`config.mk`:
```
export PLATFORM = ihp-sg13g2
export DESIGN_NAME = gpio_cnt_multi
export DESIGN_NICKNAME = d
export VERILOG_FILES = /design/src/rtl/gpio_cnt_multi_pkg.sv /design/src/rtl/gpio_cnt_ch.sv /design/src/rtl/gpio_cnt_multi.sv
export SDC_FILE = /design/constraint.sdc
export NUM_CORES = 1
export LEC_CHECK = 0
export ABC_AREA = 1
export BUFFER_PORTS_ARGS = -buffer_cell sg13g2_buf_1
export CAP_MARGIN = 15
export CORE_MARGIN = 20
export CORE_UTILIZATION = 50
export CTS_CLUSTER_DIAMETER = 30
export DETAILED_ROUTE_END_ITERATION = 8
export PLACE_DENSITY = 0.77
export SLEW_MARGIN = 10
export SYNTH_ARGS = -nofsm -noshare
export SYNTH_HDL_FRONTEND = slang
export SYNTH_SLANG_ARGS = --single-unit
```
`constraint.sdc`:
```
create_clock -name clk_i -period 1.91 [get_ports clk_i]
set_input_delay 0.191 -clock clk_i [delete_from_list [all_inputs] [get_ports clk_i]]
set_output_delay 0.191 -clock clk_i [all_outputs]
set_load 0.1 [all_outputs]
```
`src/rtl/gpio_cnt_multi_pkg.sv`:
```
// Shared types for the multi-channel GPIO counter.
// Channel modes and per-channel FSM states.
package gpio_cnt_multi_pkg;

  typedef enum logic [1:0] {
    MODE_OFF,
    MODE_LEVEL,
    MODE_EDGE,
    MODE_PULSE
  } gpio_cnt_mode_e;

  typedef enum logic [1:0] {
    ST_IDLE,
    ST_COUNT,
    ST_HOLD,
    ST_FIRE_P
  } gpio_cnt_state_e;

  function automatic logic mode_on(gpio_cnt_mode_e m);
    return m != MODE_OFF;
  endfunction

endpackage

```
`src/rtl/gpio_cnt_ch.sv`:
```
// One GPIO counter channel: synchroniser, edge detect,
// saturating counter, response FSM and pulse timer.
module gpio_cnt_ch
  import gpio_cnt_multi_pkg::*;
#(
  parameter int CntWidth   = 16,
  parameter int SyncStages = 2,
  parameter int PulseLen   = 4
) (
  input  logic                clk_i,
  input  logic                rst_ni,
  input  logic [1:0]          mode,
  input  logic [CntWidth-1:0] thresh,
  input  logic                clear,
  input  logic                line,
  output logic                resp,
  output logic                done,
  output logic [CntWidth-1:0] cnt
);

  localparam int PW = $clog2(PulseLen + 1);

  logic [SyncStages-1:0] sync;
  logic                  s;
  logic                  s_q;
  logic                  rise;
  gpio_cnt_mode_e        mode_in;
  gpio_cnt_mode_e        mode_q;
  gpio_cnt_state_e       state;
  logic                  hit;
  logic                  wipe;
  logic                  step;
  logic                  bump;
  logic [CntWidth-1:0]   cnt_nxt;
  logic [PW-1:0]         pcnt;

  assign mode_in = gpio_cnt_mode_e'(mode);
  assign s       = sync[SyncStages-1];
  assign rise    = s & ~s_q;
  assign wipe    = clear | (mode_in != mode_q);
  assign bump    = step & ~(&cnt);
  assign cnt_nxt = cnt + CntWidth'(1);

  // Synchronise the DUT line, keep one delayed copy for edges
  always_ff @(posedge clk_i or negedge rst_ni) begin
    if (!rst_ni) begin
      sync   <= '0;
      s_q    <= 1'b0;
      mode_q <= MODE_OFF;
    end else begin
      sync   <= SyncStages'({sync, line});
      s_q    <= s;
      mode_q <= mode_in;
    end
  end

  // Select what counts as an increment in the active mode
  always_comb begin
    step = 1'b0;
    unique case (mode_q)
      MODE_LEVEL:            step = s;
      MODE_EDGE, MODE_PULSE: step = rise;
      default:               step = 1'b0;
    endcase
  end

  // Channel FSM; a match is flagged on the increment and acted on next cycle
  always_ff @(posedge clk_i or negedge rst_ni) begin
    if (!rst_ni) begin
      state <= ST_IDLE;
      cnt   <= '0;
      hit   <= 1'b0;
      resp  <= 1'b0;
      done  <= 1'b0;
      pcnt  <= '0;
    end else begin
      done <= 1'b0;
      if (wipe) begin
        state <= mode_on(mode_in) ? ST_COUNT : ST_IDLE;
        cnt   <= '0;
        hit   <= 1'b0;
        resp  <= 1'b0;
        pcnt  <= '0;
      end else begin
        unique case (state)
          ST_IDLE: begin
            cnt  <= '0;
            resp <= 1'b0;
            if (mode_on(mode_q)) state <= ST_COUNT;
          end
          ST_COUNT: begin
            if (hit) begin
              hit  <= 1'b0;
              done <= 1'b1;
              resp <= 1'b1;
              if (mode_q == MODE_PULSE) begin
                state <= ST_FIRE_P;
                pcnt  <= PW'(PulseLen - 1);
              end else begin
                state <= ST_HOLD;
              end
            end else if (bump) begin
              cnt <= cnt_nxt;
              hit <= (cnt_nxt == thresh);
            end
          end
          ST_HOLD: begin
            resp <= 1'b1;
          end
          ST_FIRE_P: begin
            if (pcnt == '0) begin
              state <= ST_COUNT;
              resp  <= 1'b0;
              cnt   <= '0;
            end else begin
              pcnt <= pcnt - PW'(1);
            end
          end
          default: state <= ST_IDLE;
        endcase
      end
    end
  end

endmodule

```
`src/rtl/gpio_cnt_multi.sv`:
```
// Multi-channel GPIO counter: NumCh independent channels
// with flattened configuration and status ports.
module gpio_cnt_multi
  import gpio_cnt_multi_pkg::*;
#(
  parameter int NumCh      = 4,
  parameter int CntWidth   = 16,
  parameter int SyncStages = 2,
  parameter int PulseLen   = 4
) (
  input  logic                      clk_i,
  input  logic                      rst_ni,
  input  logic [2*NumCh-1:0]        cfg_mode_i,
  input  logic [NumCh*CntWidth-1:0] cfg_max_i,
  input  logic [NumCh-1:0]          clear_i,
  input  logic [NumCh-1:0]          gpio_i,
  output logic [NumCh-1:0]          gpio_o,
  output logic [NumCh-1:0]          done_o,
  output logic [NumCh*CntWidth-1:0] cnt_o
);

  for (genvar g = 0; g < NumCh; g++) begin : g_ch
    gpio_cnt_ch #(
      .CntWidth  (CntWidth),
      .SyncStages(SyncStages),
      .PulseLen  (PulseLen)
    ) u_ch (
      .clk_i (clk_i),
      .rst_ni(rst_ni),
      .mode  (cfg_mode_i[2*g +: 2]),
      .thresh(cfg_max_i[g*CntWidth +: CntWidth]),
      .clear (clear_i[g]),
      .line  (gpio_i[g]),
      .resp  (gpio_o[g]),
      .done  (done_o[g]),
      .cnt   (cnt_o[g*CntWidth +: CntWidth])
    );
  end

endmodule

```
`ihp-sg13g2_excerpts/config.mk`:
```
# Excerpt of ihp-sg13g2/config.mk
# A value set with ?= is a default, which the design's own settings replace.
export DONT_USE_CELLS += \
sg13g2_lgcp_1 \
sg13g2_sighold \
sg13g2_slgcp_1 \
sg13g2_dfrbp_2
export IO_PLACER_V ?= Metal2
export IO_PLACER_H ?= Metal3
export MIN_ROUTING_LAYER    ?= Metal2
export MAX_ROUTING_LAYER    ?= Metal5
```
`ihp-sg13g2_excerpts/tech.lef`:
```
# Excerpt of ihp-sg13g2/lef/sg13g2_tech.lef
LAYER Metal1
  TYPE ROUTING ;
  DIRECTION HORIZONTAL ;
  PITCH 0.42 ;
  WIDTH 0.16 ;
END Metal1
LAYER Metal2
  TYPE ROUTING ;
  DIRECTION VERTICAL ;
  PITCH 0.48 ;
  WIDTH 0.20 ;
END Metal2
LAYER Metal3
  TYPE ROUTING ;
  DIRECTION HORIZONTAL ;
  PITCH 0.42 ;
  WIDTH 0.20 ;
END Metal3
LAYER Metal4
  TYPE ROUTING ;
  DIRECTION VERTICAL ;
  PITCH 0.48 ;
  WIDTH 0.20 ;
END Metal4
LAYER Metal5
  TYPE ROUTING ;
  DIRECTION HORIZONTAL ;
  PITCH 0.42 ;
  WIDTH 0.20 ;
END Metal5
# Excerpt of ihp-sg13g2/lef/sg13g2_stdcell.lef
SITE CoreSite
  CLASS CORE ;
  SIZE 0.48 BY 3.78 ;
END CoreSite
```
`ihp-sg13g2_excerpts/setRC.tcl`:
```
# Excerpt of ihp-sg13g2/setRC.tcl
# kohm/um and pF/um, for estimates until the routed wires are extracted.
set_layer_rc -layer Metal2 -resistance 2.53519E-03 -capacitance 1.69121E-04
set_layer_rc -layer Metal3 -resistance 1.54329E-03 -capacitance 1.82832E-04
set_layer_rc -layer Metal4 -resistance 6.31424E-04 -capacitance 1.66454E-04
set_layer_rc -layer Metal5 -resistance 6.84051E-04 -capacitance 8.57431E-05
set_wire_rc -signal -resistance 2.07259E-03 -capacitance 1.73072E-04
set_wire_rc -clock -resistance 2.48603E-03 -capacitance 1.44812E-04
```
`ihp-sg13g2_excerpts/cells.lib`:
```
/* An excerpt, not the whole library; the values are those that the flow read. Cells: for some kinds
   of gate, the type with the most total area after synthesis (run 1). Some cells of the worst setup
   path after synthesis (run 1) are included. Some of that path's arcs have their delay table, in
   full. Everything else is left out. */
/* ihp-sg13g2/lib/sg13g2_stdcell_typ_1p20V_25C.lib */
library (sg13g2_stdcell_typ_1p20V_25C) {
  delay_model : table_lookup;
  capacitive_load_unit (1,pf);
  leakage_power_unit : "1pW";
  time_unit : "1ns";
  voltage_unit : "1V";
  nom_temperature : 25;
  nom_voltage : 1.2;
  operating_conditions (sg13g2_stdcell_typ_1p20V_25C) {
    process : 1;
    temperature : 25;
    voltage : 1.2;
  }
  lu_table_template (TIMING_DELAY_7x7ds1) {
    variable_1 : input_net_transition;
    variable_2 : total_output_net_capacitance;
  }
  cell (sg13g2_dfrbpq_1) {
    area : 48.9888;
    cell_leakage_power : 510.516;
    pin (Q) {
      direction : "output";
      function : "IQ";
      timing () {
        related_pin : "CLK";
        timing_sense : non_unate;
        timing_type : rising_edge;
        cell_rise (TIMING_DELAY_7x7ds1) {
          index_1 ("0.0186, 0.0966, 0.174, 0.3294, 0.6408, 1.263, 2.5074");
          index_2 ("0.001, 0.0234, 0.039, 0.0648, 0.108, 0.18, 0.3");
          values ( \
            "0.156312, 0.221556, 0.264872, 0.336742, 0.456284, 0.655461, 0.98727", \
            "0.193883, 0.259702, 0.303134, 0.374646, 0.494267, 0.693571, 1.02603", \
            "0.219552, 0.28525, 0.328671, 0.400172, 0.519756, 0.718981, 1.05283", \
            "0.258003, 0.323679, 0.367198, 0.438686, 0.558207, 0.75734, 1.0894", \
            "0.313349, 0.378983, 0.422406, 0.494019, 0.613563, 0.812697, 1.14462", \
            "0.389671, 0.455303, 0.498808, 0.570266, 0.689911, 0.889149, 1.22102", \
            "0.492522, 0.55849, 0.601935, 0.673454, 0.793027, 0.992345, 1.32417" \
          );
        }
      }
    }
    pin (CLK) {
      direction : "input";
      capacitance : 0.00276968;
    }
    pin (D) {
      direction : "input";
      capacitance : 0.00141962;
    }
    pin (RESET_B) {
      direction : "input";
      capacitance : 0.00508666;
    }
    ff (IQ,IQN) {
      clear : "RESET_B'";
      clocked_on : "CLK";
      next_state : "D";
    }
  }
  cell (sg13g2_nand2_1) {
    area : 7.2576;
    cell_leakage_power : 81.2456;
    pin (Y) {
      direction : "output";
      function : "!(A*B)";
    }
    pin (A) {
      direction : "input";
      capacitance : 0.00288593;
    }
    pin (B) {
      direction : "input";
      capacitance : 0.00297812;
    }
  }
  cell (sg13g2_nand4_1) {
    area : 10.8864;
    pin (Y) {
      direction : "output";
      function : "!(A*B*C*D)";
      timing () {
        related_pin : "A";
        timing_sense : negative_unate;
        timing_type : combinational;
        cell_fall (TIMING_DELAY_7x7ds1) {
          index_1 ("0.0186, 0.0966, 0.174, 0.3294, 0.6408, 1.263, 2.5074");
          index_2 ("0.001, 0.0234, 0.039, 0.0648, 0.108, 0.18, 0.3");
          values ( \
            "0.0571422, 0.23621, 0.358715, 0.560983, 0.899797, 1.46363, 2.40448", \
            "0.0832838, 0.269501, 0.392465, 0.595222, 0.934148, 1.49842, 2.43911", \
            "0.101703, 0.302745, 0.426483, 0.629321, 0.968394, 1.53301, 2.47339", \
            "0.128065, 0.362824, 0.492718, 0.69756, 1.03638, 1.60097, 2.54196", \
            "0.166688, 0.458366, 0.607765, 0.829731, 1.17673, 1.74079, 2.68016", \
            "0.222943, 0.598115, 0.783269, 1.04512, 1.43144, 2.02012, 2.9652", \
            "0.306275, 0.798252, 1.03454, 1.36326, 1.83016, 2.50546, 3.51282" \
          );
        }
      }
    }
    pin (A) {
      direction : "input";
      capacitance : 0.00287103;
    }
    pin (B) {
      direction : "input";
      capacitance : 0.00301034;
    }
    pin (C) {
      direction : "input";
      capacitance : 0.00302907;
    }
    pin (D) {
      direction : "input";
      capacitance : 0.00299934;
    }
  }
  cell (sg13g2_nor2_1) {
    area : 7.2576;
    cell_leakage_power : 82.9235;
    pin (Y) {
      direction : "output";
      function : "!(A+B)";
    }
    pin (A) {
      direction : "input";
      capacitance : 0.00304068;
    }
    pin (B) {
      direction : "input";
      capacitance : 0.00291906;
    }
  }
  cell (sg13g2_o21ai_1) {
    area : 9.072;
    cell_leakage_power : 126.64;
    pin (Y) {
      direction : "output";
      function : "!((A1+A2)*B1)";
    }
    pin (A1) {
      direction : "input";
      capacitance : 0.00337155;
    }
    pin (A2) {
      direction : "input";
      capacitance : 0.0033406;
    }
    pin (B1) {
      direction : "input";
      capacitance : 0.00320963;
    }
  }
  cell (sg13g2_xnor2_1) {
    area : 14.5152;
    cell_leakage_power : 194.767;
    pin (Y) {
      direction : "output";
      function : "!(A^B)";
    }
    pin (A) {
      direction : "input";
      capacitance : 0.00562179;
    }
    pin (B) {
      direction : "input";
      capacitance : 0.00508831;
    }
  }
}
```
### Yosys cells after proc, flatten, opt, wreduce, memory -nomap -nowiden

Index checks and enable logic that the tools add are counted.
W data, S select, Z words.

* bits in registers: 116
* latch bits: 0
* RAM bits: 0
* ROM bits: 0
* input port bits: 82
* output and inout bits: 72
* logic and storage cells: 292
* memories kept: 0

* add/subtract/negate cells: 8
* $mul: 0
* div/mod/pow operators: 0
* order comparisons: 0
* eq/ne operators: 60
* shift operators: 0
* muxes and demuxes: 116
* bitwise gates (word level): 20
* reduce and logical (&&, ||, !) cells: 52

Operators by type and width (number)
* $mux W16: 16
* $pmux W16 S3: 4
* $add A16 B1 Y16 const B: 4
* $eq A16 B16 Y1: 4
* $reduce_and A16 Y1: 4
* $ne A3 B1 Y1 const B: 20
* $mux W1: 48
* $mux W3: 16
* $reduce_and A4 Y1: 12
* $eq A2 B2 Y1 const B: 16
* $mux W2: 16
* $pmux W2 S3: 4
* $pmux W3 S2: 4
* $reduce_bool A2 Y1: 12
* $eq A2 B1 Y1 const B: 8
* $pmux W1 S4: 4
* $reduce_bool A4 Y1: 4
* $logic_not A3 Y1: 4
* $ne A3 B2 Y1 const B: 4
* $ne A3 B3 Y1 const B: 4
* $reduce_bool A3 Y1: 4
* $sub A3 B1 Y3 const B: 4
* $and A1 B1 Y1: 8
* $logic_not A2 Y1: 4
* other kinds (6): 28

### Logic depth before layout (Yosys ltp)

Gate-level depths: netlist (run 1).

* word-level depth: 8
* gate-level depth with buffers: 19
* gate-level depth less buffers: 16

### Cells and area by module

Synthesis (run 1) repeated with hierarchy kept, for this count alone.

* cells, all modules: 970
* area total of the unflattened synthesis: 13081.8 um2

Modules (own cells, without submodules)
* gpio_cnt_ch (g_ch[0].u_ch ...): instances 2, cells an instance 245, area an instance 3246.0 um2, seq. area each 1420.7 um2
* gpio_cnt_ch (g_ch[2].u_ch): instances 1, cells an instance 241, area an instance 3295.0 um2, seq. area each 1420.7 um2
* gpio_cnt_ch (g_ch[3].u_ch): instances 1, cells an instance 239, area an instance 3295.0 um2, seq. area each 1420.7 um2

### Worst setup path after synthesis (run 1)

No wires, ideal clock.

* path kind: flip-flop to flip-flop
* start: register g_ch[2].u_ch.cnt[0]
* end: register g_ch[2].u_ch.cnt[11]
* library setup time: 129 ps
* arrival: 2298 ps
* data required time: 1781 ps
* slack: -517 ps
* stages on the path, launching flop included: 20
* buffers on the path: 5
* period minus slack after synthesis: 2427 ps
* cell sequence: dfrbpq_1 buf_8 nand3_1 nor2_2 nand3_1 nor2_2 nand2_2 nor2_2 nand3_1 buf_4 nor2_2 nand4_1 nor2_2 nor2b_2 buf_8 nand2_2 buf_8 nand2_2 buf_8 o21ai_1

* word-level cells in the longest chain between the ends: 5
* elaborated cells on any way between the ends: 10
* those cells by class: add/sub (1); eq/ne (1); mux (4); bitwise (2); reduce/logical (2)

RTL lines
* from (decl): line gpio_cnt_ch.sv:18 `output logic [CntWidth-1:0] cnt`
* from (signal assigned): line gpio_cnt_ch.sv:103 `cnt <= cnt_nxt;`
* $add A16 B1 Y16 or $reduce_and A16 Y1 (tied branches): line gpio_cnt_ch.sv:42, gpio_cnt_ch.sv:41
* $mux W16 or $not A1 Y1 (tied branches): line gpio_cnt_ch.sv:102, gpio_cnt_ch.sv:41
* $mux W16 or $and A1 B1 Y1 (tied branches): line gpio_cnt_ch.sv:92, gpio_cnt_ch.sv:41
* $pmux W16 S3 or $ne A3 B1 Y1 (tied branches)
* $mux W16 or $reduce_and A4 Y1 (tied branches)

Parallel ways exist; a longest one is shown, timed or not. The select of a mux whose other input is x is not followed.
A chain may end at the register's enable or synchronous reset.

### Worst setup path in the final report (run 1)

* start: register g_ch[0].u_ch.cnt[0]
* end: register g_ch[0].u_ch.cnt[1]

* word-level cells in the longest chain between the ends: 5
* elaborated cells on any way between the ends: 10
* those cells by class: add/sub (1); eq/ne (1); mux (4); bitwise (2); reduce/logical (2)

RTL lines (line)
* from (decl): gpio_cnt_ch.sv:18
* from (signal assigned): gpio_cnt_ch.sv:103
* $add A16 B1 Y16 or $reduce_and A16 Y1 (tied branches): gpio_cnt_ch.sv:42, gpio_cnt_ch.sv:41
* $mux W16 or $not A1 Y1 (tied branches): gpio_cnt_ch.sv:102, gpio_cnt_ch.sv:41
* $mux W16 or $and A1 B1 Y1 (tied branches): gpio_cnt_ch.sv:92, gpio_cnt_ch.sv:41
* $pmux W16 S3 or $ne A3 B1 Y1 (tied branches)
* $mux W16 or $reduce_and A4 Y1 (tied branches)

Parallel ways exist; a longest one is shown, timed or not. The select of a mux whose other input is x is not followed.

### The excerpt's cells in the synthesized netlist (run 1)

Cells by type
* dfrbpq_1: number 116, area of all instances 5682.7 um2
* nand2_1: number 202, area of all instances 1466.0 um2
* o21ai_1: number 73, area of all instances 662.3 um2
* nor2_1: number 89, area of all instances 645.9 um2
* xnor2_1: number 44, area of all instances 638.7 um2
* nand4_1: number 19, area of all instances 206.8 um2
* types not in the excerpt (23): number 392, area of all instances 3686.8 um2
* all cells: number 935, area of all instances 12989.2 um2

### Slew, load and delay along the worst setup path after synthesis (run 1)

No wires, ideal clock.

* path kind: flip-flop to flip-flop
* clock arrival at the launching flip-flop: 0.0000 ns

Arc by arc
* dfrbpq_1: pins CLK to Q, edge in and out rise to rise, slew at the input 0.0000 ns, load capacitance 0.1087 pF, arc delay 0.4492 ns, output arrival 0.4492 ns
* buf_8: pins A to X, edge in and out rise to rise, slew at the input 0.4451 ns, load capacitance 0.0228 pF, arc delay 0.1819 ns, output arrival 0.6311 ns
* nand3_1: pins A to Y, edge in and out rise to fall, slew at the input 0.0436 ns, load capacitance 0.0134 pF, arc delay 0.1295 ns, output arrival 0.7606 ns
* nor2_2: pins B to Y, edge in and out fall to rise, slew at the input 0.1884 ns, load capacitance 0.0110 pF, arc delay 0.1089 ns, output arrival 0.8694 ns
* nand3_1: pins A to Y, edge in and out rise to fall, slew at the input 0.0907 ns, load capacitance 0.0155 pF, arc delay 0.1624 ns, output arrival 1.0318 ns
* nor2_2: pins B to Y, edge in and out fall to rise, slew at the input 0.2051 ns, load capacitance 0.0137 pF, arc delay 0.1248 ns, output arrival 1.1566 ns
* nand2_2: pins A to Y, edge in and out rise to fall, slew at the input 0.1046 ns, load capacitance 0.0083 pF, arc delay 0.0696 ns, output arrival 1.2262 ns
* nor2_2: pins B to Y, edge in and out fall to rise, slew at the input 0.0899 ns, load capacitance 0.0058 pF, arc delay 0.0672 ns, output arrival 1.2934 ns
* nand3_1: pins A to Y, edge in and out rise to fall, slew at the input 0.0549 ns, load capacitance 0.0036 pF, arc delay 0.0719 ns, output arrival 1.3653 ns
* buf_4: pins A to X, edge in and out fall to fall, slew at the input 0.1114 ns, load capacitance 0.0184 pF, arc delay 0.1170 ns, output arrival 1.4823 ns
* nor2_2: pins B to Y, edge in and out fall to rise, slew at the input 0.0322 ns, load capacitance 0.0139 pF, arc delay 0.0752 ns, output arrival 1.5574 ns
* nand4_1: pins A to Y, edge in and out rise to fall, slew at the input 0.0840 ns, load capacitance 0.0112 pF, arc delay 0.1630 ns, output arrival 1.7205 ns
* nor2_2: pins B to Y, edge in and out fall to rise, slew at the input 0.2127 ns, load capacitance 0.0081 pF, arc delay 0.0995 ns, output arrival 1.8200 ns
* nor2b_2: pins A to Y, edge in and out rise to fall, slew at the input 0.0830 ns, load capacitance 0.0084 pF, arc delay 0.0486 ns, output arrival 1.8686 ns
* buf_8: pins A to X, edge in and out fall to fall, slew at the input 0.0328 ns, load capacitance 0.0226 pF, arc delay 0.0774 ns, output arrival 1.9460 ns
* nand2_2: pins A to Y, edge in and out fall to rise, slew at the input 0.0245 ns, load capacitance 0.0087 pF, arc delay 0.0333 ns, output arrival 1.9793 ns
* buf_8: pins A to X, edge in and out rise to rise, slew at the input 0.0370 ns, load capacitance 0.0341 pF, arc delay 0.0778 ns, output arrival 2.0571 ns
* nand2_2: pins A to Y, edge in and out rise to fall, slew at the input 0.0312 ns, load capacitance 0.0204 pF, arc delay 0.0752 ns, output arrival 2.1323 ns
* buf_8: pins A to X, edge in and out fall to fall, slew at the input 0.0735 ns, load capacitance 0.0313 pF, arc delay 0.1000 ns, output arrival 2.2323 ns
* o21ai_1: pins A2 to Y, edge in and out fall to rise, slew at the input 0.0290 ns, load capacitance 0.0014 pF, arc delay 0.0653 ns, output arrival 2.2976 ns

* arrival: 2.2976 ns
* data required time: 1.7809 ns
* slack: -0.5167 ns

==> results of run 1 <==
[cell families (layout without fill, tap and decap cells)]
logic type / count (synthesis) / after routing / synth area share (%)
and+or+nand+nor: 499 / 499 / 31.6
buffers and inverters: 134 / 426 / 8.30
DFF: 116 / 116 / 43.7
AOI/OAI and AO/OA: 110 / 110 / 7.86
xor gates and xnor gates: 75 / 75 / 8.38
muxes: 1 / 1 / 0.140
[path summary, 6_finish.rpt]
kind	from	endpoint	slack [ns]
setup reg to reg	g_ch[0].u_ch.cnt[0]$_DFFE_PN0P_	g_ch[0].u_ch.cnt[1]$_DFFE_PN0P_	0.03
hold / removal	cfg_max_i[46]	g_ch[2].u_ch.hit$_DFFE_PN0P_	0.12
setup / recovery	g_ch[0].u_ch.cnt[0]$_DFFE_PN0P_	g_ch[0].u_ch.cnt[1]$_DFFE_PN0P_	0.03
hold reg to reg	g_ch[2].u_ch.sync[0]$_DFF_PN0_	g_ch[2].u_ch.sync[1]$_DFF_PN0_	0.17
min in group asynchronous	rst_ni	g_ch[0].u_ch.cnt[13]$_DFFE_PN0P_	0.30
max in group asynchronous	rst_ni	g_ch[2].u_ch.cnt[5]$_DFFE_PN0P_	1.17
[flip-flops by register name, indices dropped and copies added (netlist names)]
| name | flops |
|---|---|
| g_ch.u_ch.hit | 4 |
| g_ch.u_ch.state | 8 |
| g_ch.u_ch.sync | 8 |
| g_ch.u_ch.resp | 4 |
| g_ch.u_ch.pcnt | 12 |
| g_ch.u_ch.mode_q | 8 |
| g_ch.u_ch.s_q | 4 |
| g_ch.u_ch.done | 4 |
| g_ch.u_ch.cnt | 64 |
[cell usage after synthesis]
library cell,n
nand2b_2,1
mux2_1,1
inv_1,94
xor2_1,31
buf_1,16
xnor2_1,44
a22oi_1,2
a21o_1,4
nor2b_2,2
nand2_2,4
and2_1,2
nand2_1,202
a21oi_2,1
nand4_1,19
nor3_1,22
inv_2,1
and3_1,2
o21ai_1,73
nor2_1,89
a21oi_1,30
buf_4,11
nand3_1,74
nor2b_1,20
nor4_1,1
buf_8,12
nor2_2,11
dfrbpq_1,116
nand2b_1,45
nand3b_1,5
[layout make-up]
cell class | count | area (um2)
Clock buffer | 50 | 1510
Clock inverter | 12 | 65.3
Fill cell | 1272 | 8420
Inverter | 95 | 521
Multi-Input combinational cell | 685 | 6370
Sequential cell | 116 | 5710
Timing Repair Buffer | 269 | 2330
[power breakdown]
group / switching, mW / internal (mW) / total [mW]
combinational: 0.278 / 0.182 / 0.460
clock: 0.981 / 2.50 / 3.48
sequential: 0.0312 / 3.35 / 3.38
total: 1.29 / 6.04 / 7.33
[tightest hold or removal path: cells and delay by family]
family        cells  cell delay (ns)
simple gates      3             0.12
xor+xnor          1             0.08
buf+inv           1             0.06
[per-stage QoR]
stage	instances	area [um2]	hold slack, ns	setup TNS [ns]
detailed placement	1118	14200	0.184	0
floorplan	935	13200	0.184	-10.10
global route	1227	16500	0.0869	-1.51
CTS	1192	16000	0.100	0
global placement	1118	14200	0.185	0
finish	1227	16500	0.119	0
[routing by layer]
metal	vias to the layer above	routed length, um	global-route usage [%]
Metal2	2949	14800	21.9
Metal5	-	33	0
Metal4	2	639	0
Metal3	138	11100	13.3
Metal1	3658	-	-
[timing repair]
item | in CTS | in global routing
pin swaps | 0 | 28
resized for setup | 1 | 39
setup buffers | 0 | 35
endpoints found under the hold margin | 12 | 0
hold buffers | 12 | 0
endpoints found under the setup margin | 4 | 66
==> metrics.txt, run 1 <==
status finished, violations left; violated checks fanout limit; gpl congestion about 0.53; delay-heaviest family, CP simple AND/OR/NAND/NOR gates; clock root buffer buf_8; post-route ant nets 0; YS warnings 1; final net count 1298; grt total ovfl 0; crit-path cells nand2_2 > nor3_2 > nand3_1 > nor3_2 > nand4_1 > nor3_2 > nand4_1 > nand2_1 > a21oi_2 > buf_8 > buf_16 > nor2_1 > a21oi_1; Die Wd 201 um; fraction of layout cells with a size suffix above 1 between 10% and 20%; Synth area leader dfrbpq_1; Clock Skew 0.0218 ns; TritonCTS clock tree built; setup slack at placement 0.0182 ns; # setup viols final 0; Layout Area Growth over Synthesis 27.1%; worst path bufs/invs 2; Vias/cell 5.50; Worst setup EP type flip-flop; Final Total Pwr 7.33 mW; Tightest Hold Check Type primary input to flip-flop; Placeable Area 24900 um2; Max Cap Viol 0; Ant. Diodes 0; post-synthesis sequential area ratio 43.7%; Starting Density a little over half; Rows ~40; cell mode on critical path nor3_2; clock buffer count from CTS between 40 and 50; H-tree depth 5; Critical Path AT 2.12 ns; Area contributors post-synth dfrbpq_1 44%, nand2_1 11%, nand3_1 5.2%; Avg Inst Size Synth 13.9 um2; first-pass GRT wire length 40700 um; Worst Tran Pin Value 0.453 ns; Syn Nets 1017; largest net degree at the start of global routing 17; Skew-Pair Late Insertion Delay about 0.38 ns; final setup margin 0.0264 ns; max-fanout violation count 1; Max Root-Sink Buffers 3; First DRT Iteration DRCs 262; Max Clk Rate 531 MHz; commonest non-fill, non-tap cells in the layout 231 x buf_1, 177 x nand2_1, 105 x inv_1; Crit path required time 2.14 ns; final hold violations 0; Post-Syn Instances about 940; Crit Path Max Fanout 8; via count 6747; Power per Cell Area between 400 and 500 nW/um2; Final min period 1.88 ns; DRT Pass-1 Iters 5; Remaining DRCs 0; Port Buf Inserts 153; Final Cycle Share about 100%; max-slew violations 0; clock slew seen by the registers of the worst setup and hold paths 0.02 ns; TAP cells 0; DP HPWL slightly above 20000 um; commonest non-fill, non-tap cell in the layout buf_1; CP peak stage delay 0.21 ns; post-synth top area share 43.7%; fin util 66.2%; Slew headroom roughly four fifths; FF+latch count, synth around 120; Hold Crit Depth 5; CP max stage cell dfrbpq_2; Die ar. 40500 um2; top-level I/O count about 150; Routed WL per cell 21.6 um; type of origin of the critical path flip-flop; clock sinks 116; WP depth 13; RSZ-0062 raised after global routing yes; Die H 201 um; count of cell types in the netlist 29; drt total wl ~27000 um; Cell Area, Synth 13000 um2; antenna violations before repair 0; vias in the first global route 6630; Max rail drop VDD 0.0105 V; Worst R2R Path Depth 13; Setup CP Type flip-flop to flip-flop; Lkg Pwr 630 nW; Total Routing Usage GR roughly 8.6%
Power figures use the tool's default switching activity.
==> inputs of run 2 (changes only) <==
PLACE_DENSITY = 0.84   (was 0.77)
==> run 2 against run 1 <==
The flow still finishes with violations (fanout limit); sequential share of layout area down 0.15 points; combinational power is essentially flat; maximum frequency up 0.67%; core utilization rose by 0.28 points; clock-buffer cell count is the same; wire length up 1.8%; critical path type unchanged.
==> metrics.txt, run 2 (synthesized netlist as in run 1, its figures left out) <==
status finished, violations left; violated checks fanout limit; Largest register FFs 64; clock buffer count from CTS 49; Max rail drop VDD roughly 0.006 V; WP depth 12; CP max stage cell dfrbpq_2; dpl cells 1120; Worst Tran Pin Value 0.458 ns; Lkg Pwr 640 nW; gpl congestion 0.524; vias in the first global route 6591; Tightest Hold Check Type primary input to flip-flop; Layout Area Growth over Synthesis 27.6%; # setup viols final 0; Clock Skew 0.00600 ns; via count between 6000 and 7000; Routed WL per cell 21.8 um; H-tree depth 5; clock root buffer buf_8; drt total wl 27000 um; first-pass GRT wire length 40500 um; Worst R2R Start g_ch[0].u_ch.cnt[3]$_DFFE_PN0P_; worst path bufs/invs 3; antenna violations before repair 0; Slew headroom 81.7%; Max Root-Sink Buffers 3; Metal3 wire length 11200 um; post-route ant nets 0; Setup CP Type flip-flop to flip-flop; Total Routing Usage GR 8.43%; Starting Density between 50% and 60%; Worst R2R Path Depth 12; cell mode on critical path nor3_2; type of origin of the critical path flip-flop; Vias/cell around 5.6; max-slew violations 0; Top Registers g_ch.u_ch.cnt: 64 flops, g_ch.u_ch.pcnt: 12 flops; commonest non-fill, non-tap cells in the layout 248 x buf_1, 168 x nand2_1, 106 x inv_1; crit-path cells inv_1 > nor3_2 > nand3_1 > nor3_2 > nand4_1 > nor3_2 > nand4_1 > nand2_1 > a21oi_2 > buf_1 > buf_8 > o21ai_1; max-fanout violation count 1; Hold Crit Depth 5; largest net degree at the start of global routing 17; Die ar. 40500 um2; commonest non-fill, non-tap cell in the layout buf_1; Crit Path Max Fanout 8; R2R Setup Slk 0.04 ns; clock sinks 116; TAP cells 0; DRT Pass-1 Iters 4; delay-heaviest family, CP simple AND/OR/NAND/NOR gates; Critical Path AT between 2 and 2.5 ns; DRT Metal2 WL 15100 um; clock slew seen by the registers of the worst setup and hold paths 0.02 ns; grt total ovfl 0; RSZ-0062 raised after global routing yes; Die Wd 201 um; Final Total Pwr 7.31 mW; top routing layer in use Metal4; Top reg by flops g_ch.u_ch.cnt; Fillers approximately 1200; Reg area about 5700 um2; worst hold start cfg_max_i[30]; CP peak stage delay about 0.18 ns; Remaining DRCs 0; Crit path required time around 2.1 ns; Power per Cell Area 441 nW/um2; Routed Metal4 length 718 um; top-level I/O count 154; Skew-Pair Late Insertion Delay 0.37 ns; fin util roughly two thirds; First DRT Iteration DRCs 278; Die H about 200 um; fraction of layout cells with a size suffix above 1 between 10% and 20%; TritonCTS clock tree built; Ant. Diodes 0; Multi-input gate area 6400 um2; Placeable Area 24900 um2; Worst Setup SP g_ch[0].u_ch.cnt[3]$_DFFE_PN0P_; final hold violations 0; Max Cap Viol 0; final net count 1311; Max Clk Rate 534 MHz; Final Cycle Share 98.0%; Cell Count, Final, Fillers Out about 1200; Rows between 40 and 50; Final min period between 1.5 and 2 ns; Worst setup EP type flip-flop; Port Buf Inserts 153; DP HPWL 20300 um
run 2: cell types whose count changed in the layout (fill, tap and decap cells not counted):
cell     previous run  this run
buf_1             231       248
buf_16             18        16
buf_2              13         8
buf_4               3         5
buf_8              42        43
inv_1             105       106
inv_2               2         1
nand2_1           177       168
nand2_2            29        38
run 2: layer usage:
layer / vias up / GRT usage, %
Metal1: 3675 / -
Metal2: 3053 / 21.8
Metal4: 0 / 0
Metal5: - / 0
Metal3: 171 / 12.9
run 2: worst paths after layout:
| path | to |
|---|---|
| hold reg to reg | g_ch[0].u_ch.sync[1]$_DFF_PN0_ |
| max in group asynchronous | g_ch[3].u_ch.cnt[11]$_DFFE_PN0P_ |
| min in group asynchronous | g_ch[1].u_ch.cnt[11]$_DFFE_PN0P_ |
| hold / removal | g_ch[1].u_ch.hit$_DFFE_PN0P_ |
| setup / recovery | g_ch[0].u_ch.cnt[9]$_DFFE_PN0P_ |
| setup reg to reg | g_ch[0].u_ch.cnt[9]$_DFFE_PN0P_ |
run 2: where the power goes:
group	total (mW)	internal, mW	switching, mW
sequential	3.38	3.35	0.0320
clock	3.46	2.50	0.963
combinational	0.457	0.178	0.279
total	7.31	6.03	1.27
run 2: metrics by stage:
stage                     TNS (ns)  area (um2)  hold WS, ns  worst slack [ns]
after floorplan             -10.10       13200        0.184            -0.329
after global placement           0       14200        0.185            0.0858
after detailed placement    -0.157       14200        0.184           -0.0642
after CTS                        0       16000       0.0804            0.0206
after global routing         -2.81       16600        0.106           -0.0889
final                            0       16600        0.116            0.0390
run 2: cell type report:
| cell class | instances | area share (%) |
|---|---|---|
| multi-input cells | 685 | 38.6 |
| repair buffers | 282 | 14.3 |
| flip-flops and latches | 116 | 34.4 |
| clock inverters | 12 | 0.394 |
| inverters | 95 | 3.13 |
| clock buffers | 50 | 9.12 |
run 2: timing repair:
action,4_1_cts,5_1_grt
endpoints found under the hold margin,12,0
resized for setup,1,56
pin swaps,1,27
setup buffers,1,45
hold buffers,12,0
setup endpoints to repair,12,63
gates cloned,0,0
run 2: worst min-delay path: cells and delay by family:
family / cells / cell delay (ns)
XOR/XNOR: 1 / 0.07
AND/OR/NAND/NOR: 3 / 0.12
buffers and inverters: 1 / 0.06
==> inputs of run 3 (changes only) <==
REMOVE_ABC_BUFFERS = 1   (was default)
==> run 3 against run 2 <==
The run still ends with fanout limit unresolved; register-to-register slack gained 0.06 ns; critical path depth grew 3; clock-buffer cell count shrank 1; first-iteration DRC count shrank 5.4%; clock skew is essentially flat; combinational power shrank 3%; sequential power is essentially flat; power shrank 0.34%; final cell count shrank 0.89%; final area shrank 2.2%; global-route usage grew 0.24 points; clock power is essentially flat.
==> metrics.txt, run 3 (synthesized netlist as in run 1, its figures left out) <==
Final Total Pwr 7.28 mW; fraction of layout cells with a size suffix above 1 8.22%; CP peak stage delay 0.19 ns; Die H 201 um; Lkg Pwr between 600 and 700 nW; Vias/cell 5.51; Die ar. 40500 um2; max-fanout violation count 1; TAP cells 0; H-tree depth 5; drt total wl 26800 um; top-level I/O count 154; Top Registers g_ch.u_ch.cnt: 64 flops, g_ch.u_ch.pcnt: 12 flops; Starting Density between 50% and 60%; TritonCTS clock tree built; commonest non-fill, non-tap cell in the layout buf_1; gpl congestion 0.542; crit-path cells nand3_1 > nor2_2 > nand3_1 > nor2_2 > nand2_2 > nor2_2 > nand3_1 > nor2_2 > nand4_1 > nor2_2 > nor2b_2 > nand2_2 > nand2_2 > buf_2 > o21ai_1; Slew headroom 81.6%; Max Cap Viol 0; final hold violations 0; Layout Area Growth over Synthesis 24.8%; Final Cycle Share 94.9%; first-pass GRT wire length between 40000 and 50000 um; grt total ovfl 0; Die Wd slightly above 200 um; Crit path required time 2.14 ns; vias in the first global route 6699; status finished, violations left; final net count 1301; Final min period 1.81 ns; Worst R2R Path Depth 15; Worst Tran Pin Value roughly 0.46 ns; Setup CP Type flip-flop to flip-flop; Port Buf Inserts 153; commonest non-fill, non-tap cells in the layout 242 x buf_1, 201 x nand2_1, 115 x dfrbpq_1; Total Routing Usage GR between 8 and 9%; DP HPWL 20500 um; R2R Setup Slk 0.1 ns; type of origin of the critical path flip-flop; setup TNS 0 ns; Placeable Area 24900 um2; Crit Path Max Fanout 4; Routed WL per cell about 22 um; Remaining DRCs 0; Max rail drop VDD 0.0127 V; Largest register FFs 64; Hold Crit Depth 5; Cell Count, Final, Fillers Out around 1200; Max Clk Rate 552 MHz; largest net degree at the start of global routing 17; Max Root-Sink Buffers 3; Fillers 1214; Skew-Pair Late Insertion Delay 0.37 ns; RSZ-0062 raised after global routing yes; Ant. Diodes 0; # setup viols final 0; antenna violations before repair 0; Top reg by flops g_ch.u_ch.cnt; via count 6770; clock slew seen by the registers of the worst setup and hold paths approximately 0.020 ns; CP max stage cell dfrbpq_1; Critical Path AT between 2 and 2.5 ns; Worst setup EP type flip-flop; Power per Cell Area 449 nW/um2; Tightest Hold Check Type primary input to flip-flop; violated checks fanout limit; DRT Pass-1 Iters 5; WHS 0.114 ns; post-route ant nets 0; First DRT Iteration DRCs approximately 260; dpl cells roughly 1100; cell mode on critical path nor2_2; clock root buffer buf_8; clock sinks 116; Clock Skew between 0.006 and 0.007 ns; clock buffer count from CTS 49; max-slew violations 0; Rows 41
## run 3: worst max-delay path, delay by kind of cell, from the launching register on
kind / cells / cell delay [ns]
buf+inv: 1 / 0.11
simple gates: 13 / 1.27
compound gates: 1 / 0.09
flops: 1 / 0.19
## run 3: final timing paths
path / startpoint / to
setup / recovery: g_ch[2].u_ch.cnt[2]$_DFFE_PN0P_ / g_ch[2].u_ch.cnt[6]$_DFFE_PN0P_
max in group asynchronous: rst_ni / g_ch[0].u_ch.mode_q[0]$_DFF_PN0_
hold / removal: cfg_max_i[30] / g_ch[1].u_ch.hit$_DFFE_PN0P_
min in group asynchronous: rst_ni / g_ch[2].u_ch.cnt[10]$_DFFE_PN0P_
hold reg to reg: g_ch[3].u_ch.sync[0]$_DFF_PN0_ / g_ch[3].u_ch.sync[1]$_DFF_PN0_
setup reg to reg: g_ch[2].u_ch.cnt[2]$_DFFE_PN0P_ / g_ch[2].u_ch.cnt[6]$_DFFE_PN0P_
## run 3: through the flow
step / util [%] / worst slack [ns] / cell area, um2
CTS: 63.9 / 0.0157 / 15900
global placement: 56.7 / 0.0339 / 14100
detailed placement: 56.7 / -0.00741 / 14100
global route: 65.0 / -0.0541 / 16200
finish: 65.0 / 0.0976 / 16200
floorplan: - / -0.502 / 12400
## run 3: routing by layer
metal   up-vias  global-route usage, %  part of all wire (%)  wire (um)
Metal1     3670                      -                     -          -
Metal4        4                 0.0442                   2.4        631
Metal2     2953                   21.8                    54      14500
Metal3      143                   13.7                    43      11600
Metal5        -                      0                 0.056         15
## run 3: final cells by class
cell class	instances	area, um2	area share (%)
repair buffers	272	2140	13.2
flip-flops and latches	116	5680	35.1
inverters	95	521	3.21
clock inverters	12	65.3	0.403
clock buffers	49	1500	9.28
multi-input cells	685	6290	38.8
## run 3: power by group
part	internal (mW)	total, mW	switching, mW
Sequential	3.35	3.38	0.0279
Combinational	0.162	0.443	0.281
Clock	2.49	3.46	0.966
Total	6.01	7.28	1.27
## run 3: timing repair
action	4_1_cts	5_1_grt
setup buffers	2	25
hold buffers	12	0
hold endpoints to repair	12	0
resized for setup	1	30
setup endpoints to repair	6	63
pin swaps	3	19
